<file path="src/rtl/timebase_sched.sv">
// timebase_sched: one shared prescaler generating a base tick, feeding four
// independent countdown channels (periodic or one-shot). Each channel emits a
// 1-cycle expiry pulse and a square wave that toggles on every expiry.
module timebase_sched #(
   parameter int PRESC = 50000000,
   parameter int PW    = 16
) (
   input  logic          clki,
   input  logic          rst_n,
   input  logic          cfg_we,
   input  logic [1:0]    cfg_ch,
   input  logic [PW-1:0] cfg_period,
   input  logic          cfg_mode,
   input  logic [3:0]    start,
   input  logic [3:0]    stop,
   output logic          base_tick,
   output logic [3:0]    ch_tick,
   output logic [3:0]    ch_sq,
   output logic [3:0]    busy,
   output logic          cfg_err
);

   localparam int              PRE_W    = (PRESC > 1) ? $clog2(PRESC) : 1;
   localparam logic [PRE_W-1:0] PRE_LAST = PRE_W'(PRESC - 1);

   localparam logic [0:0] S_IDLE = 1'b0;
   localparam logic [0:0] S_RUN  = 1'b1;

   logic [PRE_W-1:0] pre;
   logic [0:0]       state      [4];
   logic [PW-1:0]    period     [4];
   logic [PW-1:0]    count      [4];
   logic [3:0]       mode;

   logic             cfg_ok;
   logic [3:0]       cfg_hit;
   logic [PW-1:0]    eff_period [4];

   // Config acceptance and the period a same-cycle start must use
   always_comb begin
      cfg_ok  = cfg_we && (state[cfg_ch] == S_IDLE) && (cfg_period != '0);
      cfg_hit = '0;
      if (cfg_ok) cfg_hit[cfg_ch] = 1'b1;
      for (int i = 0; i < 4; i++) begin
         eff_period[i] = cfg_hit[i] ? cfg_period : period[i];
         busy[i]       = (state[i] == S_RUN);
      end
   end

   // Free-running prescaler; base_tick is registered one cycle after pre hits its last value
   always_ff @(posedge clki) begin
      if (!rst_n) begin
         pre       <= '0;
         base_tick <= 1'b0;
      end else begin
         base_tick <= (pre == PRE_LAST);
         pre       <= (pre == PRE_LAST) ? '0 : pre + PRE_W'(1);
      end
   end

   // Config registers: writes land only on idle channels with a nonzero period
   always_ff @(posedge clki) begin
      if (!rst_n) begin
         for (int i = 0; i < 4; i++) period[i] <= '0;
         mode    <= '0;
         cfg_err <= 1'b0;
      end else begin
         cfg_err <= cfg_we && !cfg_ok;
         if (cfg_ok) begin
            period[cfg_ch] <= cfg_period;
            mode[cfg_ch]   <= cfg_mode;
         end
      end
   end

   // Channel FSMs: stop beats expiry and start; count is only zero while idle
   always_ff @(posedge clki) begin
      if (!rst_n) begin
         for (int i = 0; i < 4; i++) begin
            state[i] <= S_IDLE;
            count[i] <= '0;
         end
         ch_tick <= '0;
         ch_sq   <= '0;
      end else begin
         ch_tick <= '0;
         for (int i = 0; i < 4; i++) begin
            case (state[i])
               S_IDLE: begin
                  if (start[i] && !stop[i] && (eff_period[i] != '0)) begin
                     state[i] <= S_RUN;
                     count[i] <= eff_period[i];
                  end
               end
               default: begin
                  if (stop[i]) begin
                     state[i] <= S_IDLE;
                     count[i] <= '0;
                     ch_sq[i] <= 1'b0;
                  end else if (base_tick) begin
                     if (count[i] == PW'(1)) begin
                        ch_tick[i] <= 1'b1;
                        ch_sq[i]   <= ~ch_sq[i];
                        if (mode[i]) begin
                           state[i] <= S_IDLE;
                           count[i] <= '0;
                        end else begin
                           count[i] <= period[i];
                        end
                     end else begin
                        count[i] <= count[i] - PW'(1);
                     end
                  end
               end
            endcase
         end
      end
   end

endmodule

</file>
<file path="config.mk">
export PLATFORM = ihp-sg13g2
export DESIGN_NAME = timebase_sched
export DESIGN_NICKNAME = d
export VERILOG_FILES = /design/src/rtl/timebase_sched.sv
export SDC_FILE = /design/constraint.sdc
export NUM_CORES = 1
export LEC_CHECK = 0
export ABC_AREA = 1
export ABC_CLOCK_PERIOD_IN_PS = 2200
export BUFFER_PORTS_ARGS = -buffer_cell sg13g2_buf_4
export CAP_MARGIN = 5
export CORE_MARGIN = 17
export CORE_UTILIZATION = 40
export DETAILED_ROUTE_END_ITERATION = 16
export HOLD_SLACK_MARGIN = 0.15
export SLEW_MARGIN = 0
export SYNTH_ARGS = -nofsm -noshare
export SYNTH_HDL_FRONTEND = slang
export SYNTH_SLANG_ARGS = --single-unit
export TNS_END_PERCENT = 30
</file>
<file path="constraint.sdc">
create_clock -name clki -period 2.2 [get_ports clki]
set_input_delay 0.22 -clock clki [delete_from_list [all_inputs] [get_ports clki]]
set_output_delay 0.22 -clock clki [all_outputs]
set_load 0.02 [all_outputs]
</file>
<file path="ihp-sg13g2_excerpts/config.mk">
# Excerpt of ihp-sg13g2/config.mk
# A value set with ?= is a default, which the design's own settings replace.
export DONT_USE_CELLS += \
sg13g2_lgcp_1 \
sg13g2_sighold \
sg13g2_slgcp_1 \
sg13g2_dfrbp_2
export IO_PLACER_V ?= Metal2
export IO_PLACER_H ?= Metal3
export MIN_ROUTING_LAYER    ?= Metal2
export MAX_ROUTING_LAYER    ?= Metal5
</file>
<file path="ihp-sg13g2_excerpts/tech.lef">
# Excerpt of ihp-sg13g2/lef/sg13g2_tech.lef
LAYER Metal1
  TYPE ROUTING ;
  DIRECTION HORIZONTAL ;
  PITCH 0.42 ;
  WIDTH 0.16 ;
END Metal1
LAYER Metal2
  TYPE ROUTING ;
  DIRECTION VERTICAL ;
  PITCH 0.48 ;
  WIDTH 0.20 ;
END Metal2
LAYER Metal3
  TYPE ROUTING ;
  DIRECTION HORIZONTAL ;
  PITCH 0.42 ;
  WIDTH 0.20 ;
END Metal3
LAYER Metal4
  TYPE ROUTING ;
  DIRECTION VERTICAL ;
  PITCH 0.48 ;
  WIDTH 0.20 ;
END Metal4
LAYER Metal5
  TYPE ROUTING ;
  DIRECTION HORIZONTAL ;
  PITCH 0.42 ;
  WIDTH 0.20 ;
END Metal5
# Excerpt of ihp-sg13g2/lef/sg13g2_stdcell.lef
SITE CoreSite
  CLASS CORE ;
  SIZE 0.48 BY 3.78 ;
END CoreSite
</file>
<file path="ihp-sg13g2_excerpts/setRC.tcl">
# Excerpt of ihp-sg13g2/setRC.tcl
# kohm/um and pF/um, for estimates until the routed wires are extracted.
set_layer_rc -layer Metal2 -resistance 2.53519E-03 -capacitance 1.69121E-04
set_layer_rc -layer Metal3 -resistance 1.54329E-03 -capacitance 1.82832E-04
set_layer_rc -layer Metal4 -resistance 6.31424E-04 -capacitance 1.66454E-04
set_layer_rc -layer Metal5 -resistance 6.84051E-04 -capacitance 8.57431E-05
set_wire_rc -signal -resistance 2.07259E-03 -capacitance 1.73072E-04
set_wire_rc -clock -resistance 2.48603E-03 -capacitance 1.44812E-04
</file>
<file path="ihp-sg13g2_excerpts/cells.lib">
/* Excerpt of the cell library that the flow read, with its values unchanged. Cells: for some kinds
   of gate, the type with the most instances after synthesis (run 1). It also covers part of the
   worst setup path after synthesis (run 1). Delay tables are given for some arcs of that path, cut
   to the rows and columns near its slews and loads. Other cells, attributes and tables are omitted.
   */
/* ihp-sg13g2/lib/sg13g2_stdcell_typ_1p20V_25C.lib */
library (sg13g2_stdcell_typ_1p20V_25C) {
  delay_model : table_lookup;
  capacitive_load_unit (1,pf);
  leakage_power_unit : "1pW";
  time_unit : "1ns";
  voltage_unit : "1V";
  input_threshold_pct_fall : 50;
  input_threshold_pct_rise : 50;
  nom_temperature : 25;
  nom_voltage : 1.2;
  output_threshold_pct_fall : 50;
  output_threshold_pct_rise : 50;
  slew_lower_threshold_pct_fall : 20;
  slew_lower_threshold_pct_rise : 20;
  slew_upper_threshold_pct_fall : 80;
  slew_upper_threshold_pct_rise : 80;
  operating_conditions (sg13g2_stdcell_typ_1p20V_25C) {
    process : 1;
    temperature : 25;
    voltage : 1.2;
  }
  lu_table_template (TIMING_DELAY_7x7ds1) {
    variable_1 : input_net_transition;
    variable_2 : total_output_net_capacitance;
  }
  cell (sg13g2_buf_4) {
    area : 14.5152;
    pin (X) {
      direction : "output";
      function : "A";
      max_capacitance : 1.2;
      timing () {
        related_pin : "A";
        timing_sense : positive_unate;
        timing_type : combinational;
        cell_rise (TIMING_DELAY_7x7ds1) {
          index_1 ("0.0186, 0.0966");
          index_2 ("0.001, 0.0936");
          values ( \
            "0.0708627, 0.146472", \
            "0.112562, 0.189354" \
          );
        }
      }
    }
    pin (A) {
      direction : "input";
      capacitance : 0.00370215;
      rise_capacitance : 0.0038592;
      fall_capacitance : 0.00354511;
    }
  }
  cell (sg13g2_dfrbpq_1) {
    area : 48.9888;
    cell_leakage_power : 510.516;
    pin (Q) {
      direction : "output";
      function : "IQ";
      max_capacitance : 0.3;
    }
    pin (CLK) {
      direction : "input";
      capacitance : 0.00276968;
      rise_capacitance : 0.00296935;
      fall_capacitance : 0.00253673;
    }
    pin (D) {
      direction : "input";
      capacitance : 0.00141962;
      rise_capacitance : 0.00140953;
      fall_capacitance : 0.00142972;
    }
    pin (RESET_B) {
      direction : "input";
      capacitance : 0.00508666;
      rise_capacitance : 0.00509659;
      fall_capacitance : 0.00507838;
    }
    ff (IQ,IQN) {
      clear : "RESET_B'";
      clocked_on : "CLK";
      next_state : "D";
    }
  }
  cell (sg13g2_inv_1) {
    area : 5.4432;
    cell_leakage_power : 63.0032;
    pin (Y) {
      direction : "output";
      function : "!(A)";
      max_capacitance : 0.3;
      timing () {
        related_pin : "A";
        timing_sense : negative_unate;
        timing_type : combinational;
        cell_rise (TIMING_DELAY_7x7ds1) {
          index_1 ("0.0186, 0.0966");
          index_2 ("0.001, 0.0234, 0.039");
          values ( \
            "0.0205647, 0.0848969, 0.128137", \
            "0.0398334, 0.127379, 0.172342" \
          );
        }
      }
    }
    pin (A) {
      direction : "input";
      capacitance : 0.00286745;
      rise_capacitance : 0.0029192;
      fall_capacitance : 0.00281571;
    }
  }
  cell (sg13g2_nand2_1) {
    area : 7.2576;
    cell_leakage_power : 81.2456;
    pin (Y) {
      direction : "output";
      function : "!(A*B)";
      max_capacitance : 0.3;
    }
    pin (A) {
      direction : "input";
      capacitance : 0.00288593;
      rise_capacitance : 0.00292764;
      fall_capacitance : 0.00284422;
    }
    pin (B) {
      direction : "input";
      capacitance : 0.00297812;
      rise_capacitance : 0.00309603;
      fall_capacitance : 0.0028602;
    }
  }
  cell (sg13g2_nand2_2) {
    area : 10.8864;
    pin (Y) {
      direction : "output";
      function : "!(A*B)";
      max_capacitance : 0.6;
      timing () {
        related_pin : "A";
        timing_sense : negative_unate;
        timing_type : combinational;
        cell_fall (TIMING_DELAY_7x7ds1) {
          index_1 ("0.0186, 0.0966, 0.174");
          index_2 ("0.001, 0.0468, 0.078");
          values ( \
            "0.027759, 0.128487, 0.194985", \
            "0.0486642, 0.169885, 0.237191", \
            "0.0604594, 0.205843, 0.277278" \
          );
        }
      }
    }
    pin (A) {
      direction : "input";
      capacitance : 0.00559162;
      rise_capacitance : 0.00568422;
      fall_capacitance : 0.00549903;
    }
    pin (B) {
      direction : "input";
      capacitance : 0.00571313;
      rise_capacitance : 0.00595231;
      fall_capacitance : 0.00547395;
    }
  }
  cell (sg13g2_nor2_1) {
    area : 7.2576;
    cell_leakage_power : 82.9235;
    pin (Y) {
      direction : "output";
      function : "!(A+B)";
      max_capacitance : 0.3;
      timing () {
        related_pin : "B";
        timing_sense : negative_unate;
        timing_type : combinational;
        cell_rise (TIMING_DELAY_7x7ds1) {
          index_1 ("0.0186, 0.0966");
          index_2 ("0.001, 0.0234");
          values ( \
            "0.0354437, 0.167884", \
            "0.0583183, 0.203188" \
          );
        }
      }
    }
    pin (A) {
      direction : "input";
      capacitance : 0.00304068;
      rise_capacitance : 0.00301218;
      fall_capacitance : 0.00306918;
    }
    pin (B) {
      direction : "input";
      capacitance : 0.00291906;
      rise_capacitance : 0.00299277;
      fall_capacitance : 0.00284534;
    }
  }
  cell (sg13g2_o21ai_1) {
    area : 9.072;
    cell_leakage_power : 126.64;
    pin (Y) {
      direction : "output";
      function : "!((A1+A2)*B1)";
      max_capacitance : 0.3;
    }
    pin (A1) {
      direction : "input";
      capacitance : 0.00337155;
      rise_capacitance : 0.00346418;
      fall_capacitance : 0.00327892;
    }
    pin (A2) {
      direction : "input";
      capacitance : 0.0033406;
      rise_capacitance : 0.00352754;
      fall_capacitance : 0.00315366;
    }
    pin (B1) {
      direction : "input";
      capacitance : 0.00320963;
      rise_capacitance : 0.00329962;
      fall_capacitance : 0.00311964;
    }
  }
}
</file>
Use of the excerpt's cells after synthesis (run 1)
cells by type
  cell type                      number  area of all instances (um^2)
  nand2_1                        294     2133.7
  nor2_1                         202     1466.0
  inv_1                          176     958.0
  dfrbpq_1                       172     8426.1
  o21ai_1                        148     1342.7
  buf_4                          15      217.7
  nand2_2                        13      141.5
  types not in the excerpt (26)  376     3770.0
  all cells                      1396    18455.7

Cell delays on the worst setup path before layout (run 1)
Ideal clock, no wire load.

launch
  path type = input to register
  arrival at the input port = 0.2200 ns

arcs
  cell type  timing arc  edge in and out  slew at the input (ns)  output load (pF)  cell delay (ns)
  inv_1      A to Y      fall to rise     0.0000                  0.0166            0.0569
  nand3_1    C to Y      rise to fall     0.0713                  0.0028            0.0860
  nor2_1     B to Y      fall to rise     0.0529                  0.0057            0.0743
  nand2_2    A to Y      rise to fall     0.0710                  0.0193            0.0875
  nand3_1    C to Y      fall to rise     0.0757                  0.0065            0.0719
  buf_4      A to X      rise to rise     0.0564                  0.0302            0.1151
  buf_4      A to X      rise to rise     0.0481                  0.0343            0.1140
  o21ai_1    A2 to Y     rise to fall     0.0517                  0.0059            0.0708
  nor2_1     A to Y      fall to rise     0.0578                  0.0029            0.0654
  nand2_1    A to Y      rise to fall     0.0501                  0.0031            0.0487
  nor2_1     A to Y      fall to rise     0.0360                  0.0029            0.0586
  nand2_1    A to Y      rise to fall     0.0461                  0.0028            0.0465
  nand2_1    A to Y      fall to rise     0.0341                  0.0039            0.0356
  buf_4      A to X      rise to rise     0.0297                  0.0287            0.0994
  nand2_2    A to Y      rise to fall     0.0458                  0.0215            0.0834
  buf_4      A to X      fall to fall     0.0833                  0.0284            0.1128
  nand2_1    A to Y      fall to rise     0.0382                  0.0031            0.0345
  nand2_1    B to Y      rise to fall     0.0313                  0.0014            0.0409

end of the path
  arrival time = 1.5224 ns
  required time = 2.0795 ns
  setup slack = 0.5571 ns

==> results of run 1 <==
repair_timing:
action / 4_1_cts / 5_1_grt
endpoints found under the hold margin: 23 / 0
endpoints found under the setup margin: 0 / 62
setup buffers: 0 / 6
resized for setup: 0 / 6
hold buffers: 15 / 0
state kept, by name (all words and copies together), names as in the netlist:
signal	count
pre	26
base_tick	1
ch_tick	4
mode	4
ch_sq	4
count	64
cfg_err	1
state	4
period	64
where the power goes:
| group | total (uW) | internal, uW | switching, uW |
|---|---|---|---|
| logic | 683 | 234 | 450 |
| clock network | 3220 | 2170 | 1050 |
| registers | 4390 | 4350 | 38.0 |
| total | 8290 | 6760 | 1530 |
worst max-delay path, cell delays in order:
cell and delay [ps]:
dlygate4sd3_1 370, buf_4 100, nor2_1 80, nand2_1 60, nor2_1 90, nand2_2 130
nand3_1 90, buf_8 90, buf_1 130, o21ai_1 140, nor2_1 80, nand2_1 60
nor2_1 60, nand2_1 80, nand2_1 120, nand2_2 80, buf_1 160, o21ai_1 80
nand2_1 70
stage by stage:
step	cells	utilization
2_1_floorplan	1567	-
5_1_grt	1728	0.492
4_1_cts	1722	0.491
3_5_place_dp	1646	0.451
6_report	1728	0.492
3_3_place_gp	1646	0.451
final cells by class:
class,count,area [um2],area share
multi-input cells,976,8350,0.375
inverters,181,1000,0.0448
clock inverters,12,65.3,0.00293
repair buffers,166,1690,0.0760
flip-flops and latches,172,8430,0.378
tie cells,172,1250,0.0560
clock buffers,49,1500,0.0675
routing by layer:
layer / GRT usage / up-vias / part of all wire
Metal1: - / 5125 / -
Metal2: 0.204 / 4282 / 0.53
Metal3: 0.126 / 224 / 0.43
Metal4: 0.000281 / 0 / 0.034
Metal5: 0 / - / 0
placed cells by master, fill, tap and decap left out, types with 43 or more instances in the layout:
| cell | synthesis | routed |
|---|---|---|
| dfrbpq_1 | 172 | 172 |
| tiehi | 1 | 172 |
| buf_4 | 15 | 43 |
| nor2_1 | 202 | 202 |
| nand2_1 | 294 | 294 |
| o21ai_1 | 148 | 148 |
| inv_1 | 176 | 187 |
| nand4_1 | 69 | 69 |
| nor3_1 | 52 | 52 |
| nand3_1 | 46 | 46 |
| buf_1 | 37 | 93 |
worst max path at each step:
stage,end,cells after the start
2_1_floorplan,count[2][14]$_SDFFCE_PN0P_,18
3_3_place_gp,count[2][11]$_SDFFCE_PN0P_,20
3_5_place_dp,count[1][2]$_SDFFCE_PN0P_,19
4_1_cts,count[2][1]$_SDFFCE_PN0P_,17
5_1_grt,count[1][4]$_SDFFCE_PN0P_,17
6_report,count[2][11]$_SDFFCE_PN0P_,19
logic make-up after synthesis:
group,after synthesis,synth area share
AOI/OAI and AO/OA,202,0.102
xor gates and xnor gates,8,0.00629
buffers and inverters,247,0.0904
DFF,172,0.457
other,1,0.000393
and+or+nand+nor,766,0.345
==> results.json, run 1 <==
{
  "worstHoldPathCells": 5,
  "portBuffers": 43,
  "die_area_um2": 61900,
  "setup_tns_ps": 0,
  "grt_start_max_net_pins": 17,
  "cts-root-buf": "buf_8",
  "vias_per_cell": 5.57,
  "routed_wl_um": 37600,
  "nets": 1748,
  "yosys-top-cells-area": "dfrbpq_1 (46%), nand2_1 (12%), nor2_1 (7.9%)",
  "fmax_mhz": 491,
  "wl_metal2_um": 20000,
  "cts_sinks": 172,
  "placementRows": 56,
  "avgSynthCellArea_um2": 13.2,
  "cap_violations": 0,
  "drtIter0Drc": 578,
  "wl_per_cell_um": 21.8,
  "pre_cts_slack_ps": 115,
  "power-per-cell-area_nw_per_um2": 372,
  "rsz0062_at_grt": "false",
  "period_minus_slack_ps": 2040,
  "synthCells": 1396,
  "hold_viol": 0,
  "design_area_um2": 22300,
  "worst_setup_path_start_kind": "primary input",
  "antenna_cells": 0,
  "grt_usage": 0.0806,
  "whs_ps": 174,
  "status": "finished, violations left",
  "routed-wl-metal3_um": 16300,
  "area_growth_syn_to_layout_pct": 20.8,
  "critPathArrivalTime_ps": 2290,
  "setup_ws_ps": 165,
  "drt_first_pass_iters": 5,
  "grt_pass1_vias": 9524,
  "core_area_um2": 45300,
  "violations": "max-fanout violations",
  "start_util": 0.407,
  "cts_tree": "built",
  "yosys_most_used_dff": "dfrbpq_1",
  "die_x_um": 249,
  "n_tap_cell": 0,
  "drv_fanout": 1,
  "dp_hpwl_um": 29300,
  "grt_pass1_wl_um": 59500,
  "slew_headroom": 0.888,
  "route.detailed.drc": 0,
  "slew_violations": 0,
  "die-height_um": 249,
  "r2r_end": "count[3][4]$_DFFE_PP_",
  "endpoint_kind": "flop",
  "timing.rr.start": "state[2]$_DFF_P_",
  "setup_viol": 0,
  "antenna_found_initial": 0,
  "leakagePower_uw": 1.53,
  "synth_top_area_cell": "dfrbpq_1",
  "grt_overflow_total": 0,
  "fillers": 2755,
  "fin_crit_sh": 0.925,
  "clkTransAtPathRegs_ps": 30,
  "synth.most_common_cell": "nand2_1",
  "ir_worst_vdd_uv": 6010,
  "crit_path_max_fanout": 8,
  "synth_cell_types": 33,
  "synth_top_cells_by_count": "nand2_1 (294), nor2_1 (202), inv_1 (176)",
  "path_class": "in -> reg",
  "cts_buffer_depth": 3,
  "place_area_um2": 20400,
  "synthesis.area_um2": 18500,
  "yosysSeqAreaShare": 0.457,
  "total_power_uw": 8290,
  "clock_latency_ps": 370,
  "rr_worst_depth": 17,
  "finClkSkew_ps": 12.3,
  "netlist.area_leader.share": 0.457,
  "yosys_register_bits": 172,
  "route.metal4.wl_um": 1280,
  "critPathLaunch": "cfg_period[6]",
  "hold_end": "period[2][5]$_SDFFCE_PN0P_",
  "yosysWarnings": 1,
  "rrSetupSlack_ps": 240,
  "dr_total_vias": 9631,
  "htree_levels": 5,
  "cp.required_ps": 2450,
  "tightest_slew_ps": 280,
  "numCtsBuffers": 49,
  "gp_congestion": 0.451,
  "drtAntennaViolNets": 0,
  "drive_gt1_frac": 0.0885,
  "hold_start": "cfg_period[5]",
  "ios": 44,
  "hp-class": "in -> reg"
}
No activity file was read; power rests on OpenSTA's default activity.
==> run 2, diff against run 1 <==
--- a/config.mk
+++ b/config.mk
@@ -6,7 +6,7 @@
 export NUM_CORES = 1
 export LEC_CHECK = 0
 export ABC_AREA = 1
-export ABC_CLOCK_PERIOD_IN_PS = 2200
+export ABC_CLOCK_PERIOD_IN_PS = 2170
 export BUFFER_PORTS_ARGS = -buffer_cell sg13g2_buf_4
 export CAP_MARGIN = 5
 export CORE_MARGIN = 17
==> constraint.sdc (replaced) <==
create_clock -name clki -period 2.17 [get_ports clki]
set_input_delay 0.217 -clock clki [delete_from_list [all_inputs] [get_ports clki]]
set_output_delay 0.217 -clock clki [all_outputs]
set_load 0.02 [all_outputs]
==> run 2 against run 1 <==
  * The flow still finishes with violations (max-fanout violations)
  * Routed wire length down 0.88%
  * Core utilization rose by 0.13 points
  * Clock power up 2%
  * Register-to-register slack worse by 20 ps
==> results.json, run 2 (synthesized netlist as in run 1, its figures left out) <==
{
  "htree_levels": 5,
  "dp_hpwl_um": 29100,
  "vias_per_cell": 5.58,
  "clkTransAtPathRegs_ps": 30,
  "violations": "max-fanout violations",
  "grt_pass1_vias": 9610,
  "gp_congestion": 0.450,
  "wl_per_cell_um": 21.5,
  "cap_violations": 0,
  "finalCoreUtilization": 0.493,
  "multi_input_area_um2": 8360,
  "path_class": "in -> reg",
  "area_growth_syn_to_layout_pct": 21.1,
  "total_power_uw": 8420,
  "n_tap_cell": 0,
  "hp-class": "in -> reg",
  "drive_gt1_frac": 0.0931,
  "endpoint_kind": "flop",
  "nets": 1750,
  "power-per-cell-area_nw_per_um2": 377,
  "drtAntennaViolNets": 0,
  "ios": 44,
  "status": "finished, violations left",
  "fillers": 2735,
  "portBuffers": 43,
  "hold_viol": 0,
  "finClkSkew_ps": 6.74,
  "design_area_um2": 22400,
  "period_minus_slack_ps": 2040,
  "cp.required_ps": 2420,
  "grt_usage": 0.0808,
  "reg_top3": "count x64, period x64, pre x26",
  "routed_wl_um": 37300,
  "layout_commonest_cell": "nand2_1",
  "die_area_um2": 61900,
  "die-height_um": 249,
  "critPathArrivalTime_ps": 2290,
  "final_cell_mix": "nand2_1 (293), nor2_1 (202), inv_1 (187), dfrbpq_1 (172), tiehi (172)",
  "numCtsBuffers": 49,
  "leakagePower_uw": 1.53,
  "placementRows": 56,
  "drv_fanout": 1,
  "grt_pass1_wl_um": 59900,
  "antenna_cells": 0,
  "start_util": 0.407,
  "seqCellArea_um2": 8430,
  "fmax_mhz": 490,
  "tightest_slew_ps": 312,
  "place_area_um2": 20500,
  "dr_total_vias": 9648,
  "whs_ps": 150,
  "ir_worst_vdd_uv": 6920,
  "clock_latency_ps": 370,
  "rsz0062_at_grt": "false",
  "fin_crit_sh": 0.941,
  "grt_start_max_net_pins": 17,
  "slew_violations": 0,
  "antenna_found_initial": 0,
  "setup_viol": 0,
  "grt_overflow_total": 0,
  "core_area_um2": 45300,
  "worst_setup_path_start_kind": "primary input",
  "crit_path_max_fanout": 8,
  "cts-root-buf": "buf_8",
  "drtIter0Drc": 540,
  "cts_buffer_depth": 3,
  "slew_headroom": 0.876,
  "setup_tns_ps": 0,
  "cts_tree": "built",
  "drt_first_pass_iters": 4,
  "route.detailed.drc": 0,
  "cts_sinks": 172,
  "die_x_um": 249
}
run 2: cell types whose count changed in the layout (fill, tap and decap cells not counted), sizes merged:
cell / previous run / this run
buf: 200 / 201
dlygate4sd3: 15 / 16
run 2: timing repair:
| action | in CTS | in global routing |
|---|---|---|
| endpoints found under the hold margin | 23 | 0 |
| resized for setup | 0 | 8 |
| hold buffers | 16 | 0 |
| endpoints found under the setup margin | 0 | 46 |
| setup buffers | 0 | 3 |
run 2: where the power goes:
group | internal, uW | switching, uW | total (uW)
registers | 4410 | 38.2 | 4450
logic | 240 | 452 | 692
clock network | 2200 | 1080 | 3280
total | 6850 | 1570 | 8420
run 2: final cells by class:
class | instances | share of cell area
tie | 172 | 0.0558
inverter | 181 | 0.0447
clock buffer | 49 | 0.0673
timing repair buffer | 168 | 0.0783
sequential | 172 | 0.377
clock inverter | 12 | 0.00292
multi-input combinational | 976 | 0.374
run 2: routing by layer:
layer	track usage	vias up	wire length [um]
Metal1	-	5143	-
Metal2	0.206	4307	20100
Metal3	0.125	198	16100
Metal4	0.000421	0	1100
Metal5	0	-	0
run 2: worst max-delay path, stage by stage:
cell and delay (ps):
dlygate4sd3_1 370, buf_4 90, inv_1 70, nand3_1 90
nor2_1 110, nand2_2 140, nand3_1 100, buf_8 90
buf_1 160, o21ai_1 110, nor2_1 90, nand2_1 70
nor2_1 60, nand2_1 80, nand2_1 90, buf_2 140
nand4_1 150, nand2_1 60
run 2: stage by stage:
stage	instances	setup WS, ps
floorplan	1567	530
global placement	1650	108
detailed placement	1650	105
CTS	1727	151
global route	1730	0.307
finish	1730	128
run 2: worst paths after layout:
path	start	end	slack, ps	cells past startpoint
min reg2reg	pre[0]$_SDFF_PP0_	pre[0]$_SDFF_PP0_	280	1
min	cfg_mode	mode[3]$_SDFFE_PN0P_	150	3
max	cfg_period[12]	count[0][8]$_SDFFCE_PN0P_	130	18
max reg2reg	count[2][7]$_SDFFCE_PN0P_	count[2][7]$_SDFFCE_PN0P_	220	12
==> run 3, diff against run 2 <==
--- a/config.mk
+++ b/config.mk
@@ -6,7 +6,7 @@
 export NUM_CORES = 1
 export LEC_CHECK = 0
 export ABC_AREA = 1
-export ABC_CLOCK_PERIOD_IN_PS = 2170
+export ABC_CLOCK_PERIOD_IN_PS = 2100
 export BUFFER_PORTS_ARGS = -buffer_cell sg13g2_buf_4
 export CAP_MARGIN = 5
 export CORE_MARGIN = 17
==> constraint.sdc (replaced) <==
create_clock -name clki -period 2.1 [get_ports clki]
set_input_delay 0.21 -clock clki [delete_from_list [all_inputs] [get_ports clki]]
set_output_delay 0.21 -clock clki [all_outputs]
set_load 0.02 [all_outputs]
==> run 3 against run 2 <==
  * The flow still finishes with violations (max-fanout violations)
  * Combinational power is 5.8% higher
  * Clock power is 3% higher
  * Hold slack better by 38 ps
  * First-iteration DRC count is 4.3% higher
  * Flip-flop and latch count stayed put
  * Worst setup slack better by 31 ps
  * Count of clock-buffer cells in the layout stayed put
  * Critical endpoint is now count[3][3]$_DFFE_PP_
  * Register-to-register slack worse by 40 ps
  * Total power is 3.5% higher
  * Largest cell class unchanged
  * Core utilization is 0.39 points higher
  * Highest routed layer is now Metal5
  * Via count is 0.58% lower
  * Global-route usage hardly changed
==> results.json, run 3 (synthesized netlist as in run 1, its figures left out) <==
{
  "route.detailed.drc": 0,
  "clock_latency_ps": 370,
  "critPathArrivalTime_ps": 2190,
  "power-per-cell-area_nw_per_um2": 387,
  "start_util": 0.407,
  "cts_tree": "built",
  "cts_buffer_depth": 3,
  "numCtsBuffers": 49,
  "placementRows": 56,
  "rr_worst_depth": 12,
  "slew_headroom": 0.804,
  "fillers": 2720,
  "drtIter0Drc": 563,
  "wl_per_cell_um": 21.5,
  "setup_viol": 0,
  "r2r_end": "count[1][13]$_SDFFCE_PN0P_",
  "portBuffers": 43,
  "drive_gt1_frac": 0.0962,
  "place_area_um2": 20600,
  "design_area_um2": 22500,
  "path_class": "in -> reg",
  "fin_crit_sh": 0.924,
  "grt_overflow_total": 0,
  "hp-class": "in -> reg",
  "hold_end": "period[0][2]$_SDFFCE_PN0P_",
  "routed_wl_um": 37500,
  "hold_start": "cfg_period[2]",
  "drv_fanout": 1,
  "period_minus_slack_ps": 1940,
  "dp_hpwl_um": 29500,
  "fmax_mhz": 515,
  "timing.rr.start": "count[1][4]$_SDFFCE_PN0P_",
  "antenna_cells": 0,
  "grt_usage": 0.0809,
  "core_area_um2": 45300,
  "leakagePower_uw": 1.53,
  "finClkSkew_ps": 7.26,
  "status": "finished, violations left",
  "slew_violations": 0,
  "ios": 44,
  "route.metal4.wl_um": 1210,
  "cts-root-buf": "buf_8",
  "cp.required_ps": 2350,
  "worstHoldPathCells": 5,
  "rsz0062_at_grt": "true",
  "n_tap_cell": 0,
  "drt_first_pass_iters": 4,
  "dr_total_vias": 9592,
  "reg_top3": "count x64, period x64, pre x26",
  "cts_sinks": 172,
  "final_cell_mix": "nand2_1 (293), nor2_1 (202), inv_1 (186), tiehi (172), dfrbpq_1 (171)",
  "clkTransAtPathRegs_ps": 20,
  "area_growth_syn_to_layout_pct": 22.1,
  "die-height_um": 249,
  "layout_commonest_cell": "nand2_1",
  "whs_ps": 188,
  "die_area_um2": 61900,
  "violations": "max-fanout violations",
  "gp_congestion": 0.459,
  "routed-wl-metal3_um": 16000,
  "die_x_um": 249,
  "grt_start_max_net_pins": 17,
  "critPathLaunch": "cfg_period[1]",
  "grt_pass1_vias": 9670,
  "nets": 1766,
  "drtAntennaViolNets": 0,
  "crit_path_max_fanout": 8,
  "htree_levels": 5,
  "hold_viol": 0,
  "vias_per_cell": 5.49,
  "ir_worst_vdd_uv": 14700,
  "wl_metal2_um": 20300,
  "worst_setup_path_start_kind": "primary input",
  "tightest_slew_ps": 490,
  "antenna_found_initial": 1,
  "grt_pass1_wl_um": 59900,
  "endpoint_kind": "flop",
  "rrSetupSlack_ps": 180,
  "cap_violations": 0
}
[run 3: cell count changes in the layout (fill, tap and decap cells not counted), sizes merged]
cell  delta
buf     +16
[run 3: how the worst max path moves through the flow]
stage,cells after the start,to,slack (ps)
5_1_grt,20,count[3][7]$_DFFE_PP_,-3
4_1_cts,17,count[2][0]$_SDFFCE_PN0P_,90
3_5_place_dp,20,count[2][3]$_SDFFCE_PN0P_,60
6_report,19,count[3][3]$_DFFE_PP_,160
3_3_place_gp,20,count[2][3]$_SDFFCE_PN0P_,100
2_1_floorplan,18,count[2][14]$_SDFFCE_PN0P_,470
[run 3: report_power, final]
part	internal [uW]	switching, uW
clock	2280	1110
sequential	4560	40.0
combinational	258	474
total	7090	1620
[run 3: worst max-delay path: stages]
cell           delay, ps
dlygate4sd3_1        380
buf_4                 90
inv_1                 70
nand3_1               90
nor2_1                90
nand2_2              130
nand2_2               70
nor2_2                70
buf_1                150
o21ai_1              170
nand2_1               90
nor2_1                90
nand2_2               70
inv_1                 40
nand2_1               50
nand2_1               50
buf_2                130
nand3_1               80
nand2_1               60
[run 3: per-stage QoR]
step           cells  utilization  worst slack, ps  power [uW]  TNS (ps)
6_report        1746        0.497              159        8720         0
5_1_grt         1746        0.497            -3.41        9000     -3.41
4_1_cts         1741        0.495             92.5        8730         0
3_5_place_dp    1664        0.454             56.9        5330         0
3_3_place_gp    1664        0.454              101        5320         0
2_1_floorplan   1567            -              467        5110         0
[run 3: cell type report]
| class | instances | area [um2] | share of cell area |
|---|---|---|---|
| Clock buffer | 49 | 1500 | 0.0668 |
| Clock inverter | 12 | 65.3 | 0.00290 |
| Inverter | 181 | 1000 | 0.0445 |
| Multi-Input combinational cell | 976 | 8360 | 0.371 |
| Sequential cell | 172 | 8430 | 0.374 |
| Tie cell | 172 | 1250 | 0.0554 |
| Timing Repair Buffer | 184 | 1920 | 0.0854 |
[run 3: timing repair]
item,CTS,global route
endpoints found under the setup margin,0,66
hold buffers,16,0
setup buffers,0,5
gates resized for setup,0,17
endpoints found under the hold margin,24,0
[run 3: per-layer routing]
layer | up-vias | GRT usage | share of wire
Metal5 | - | 0 | 0.0010
Metal4 | 2 | 0 | 0.032
Metal3 | 185 | 0.125 | 0.43
Metal2 | 4245 | 0.207 | 0.54
Metal1 | 5160 | - | -
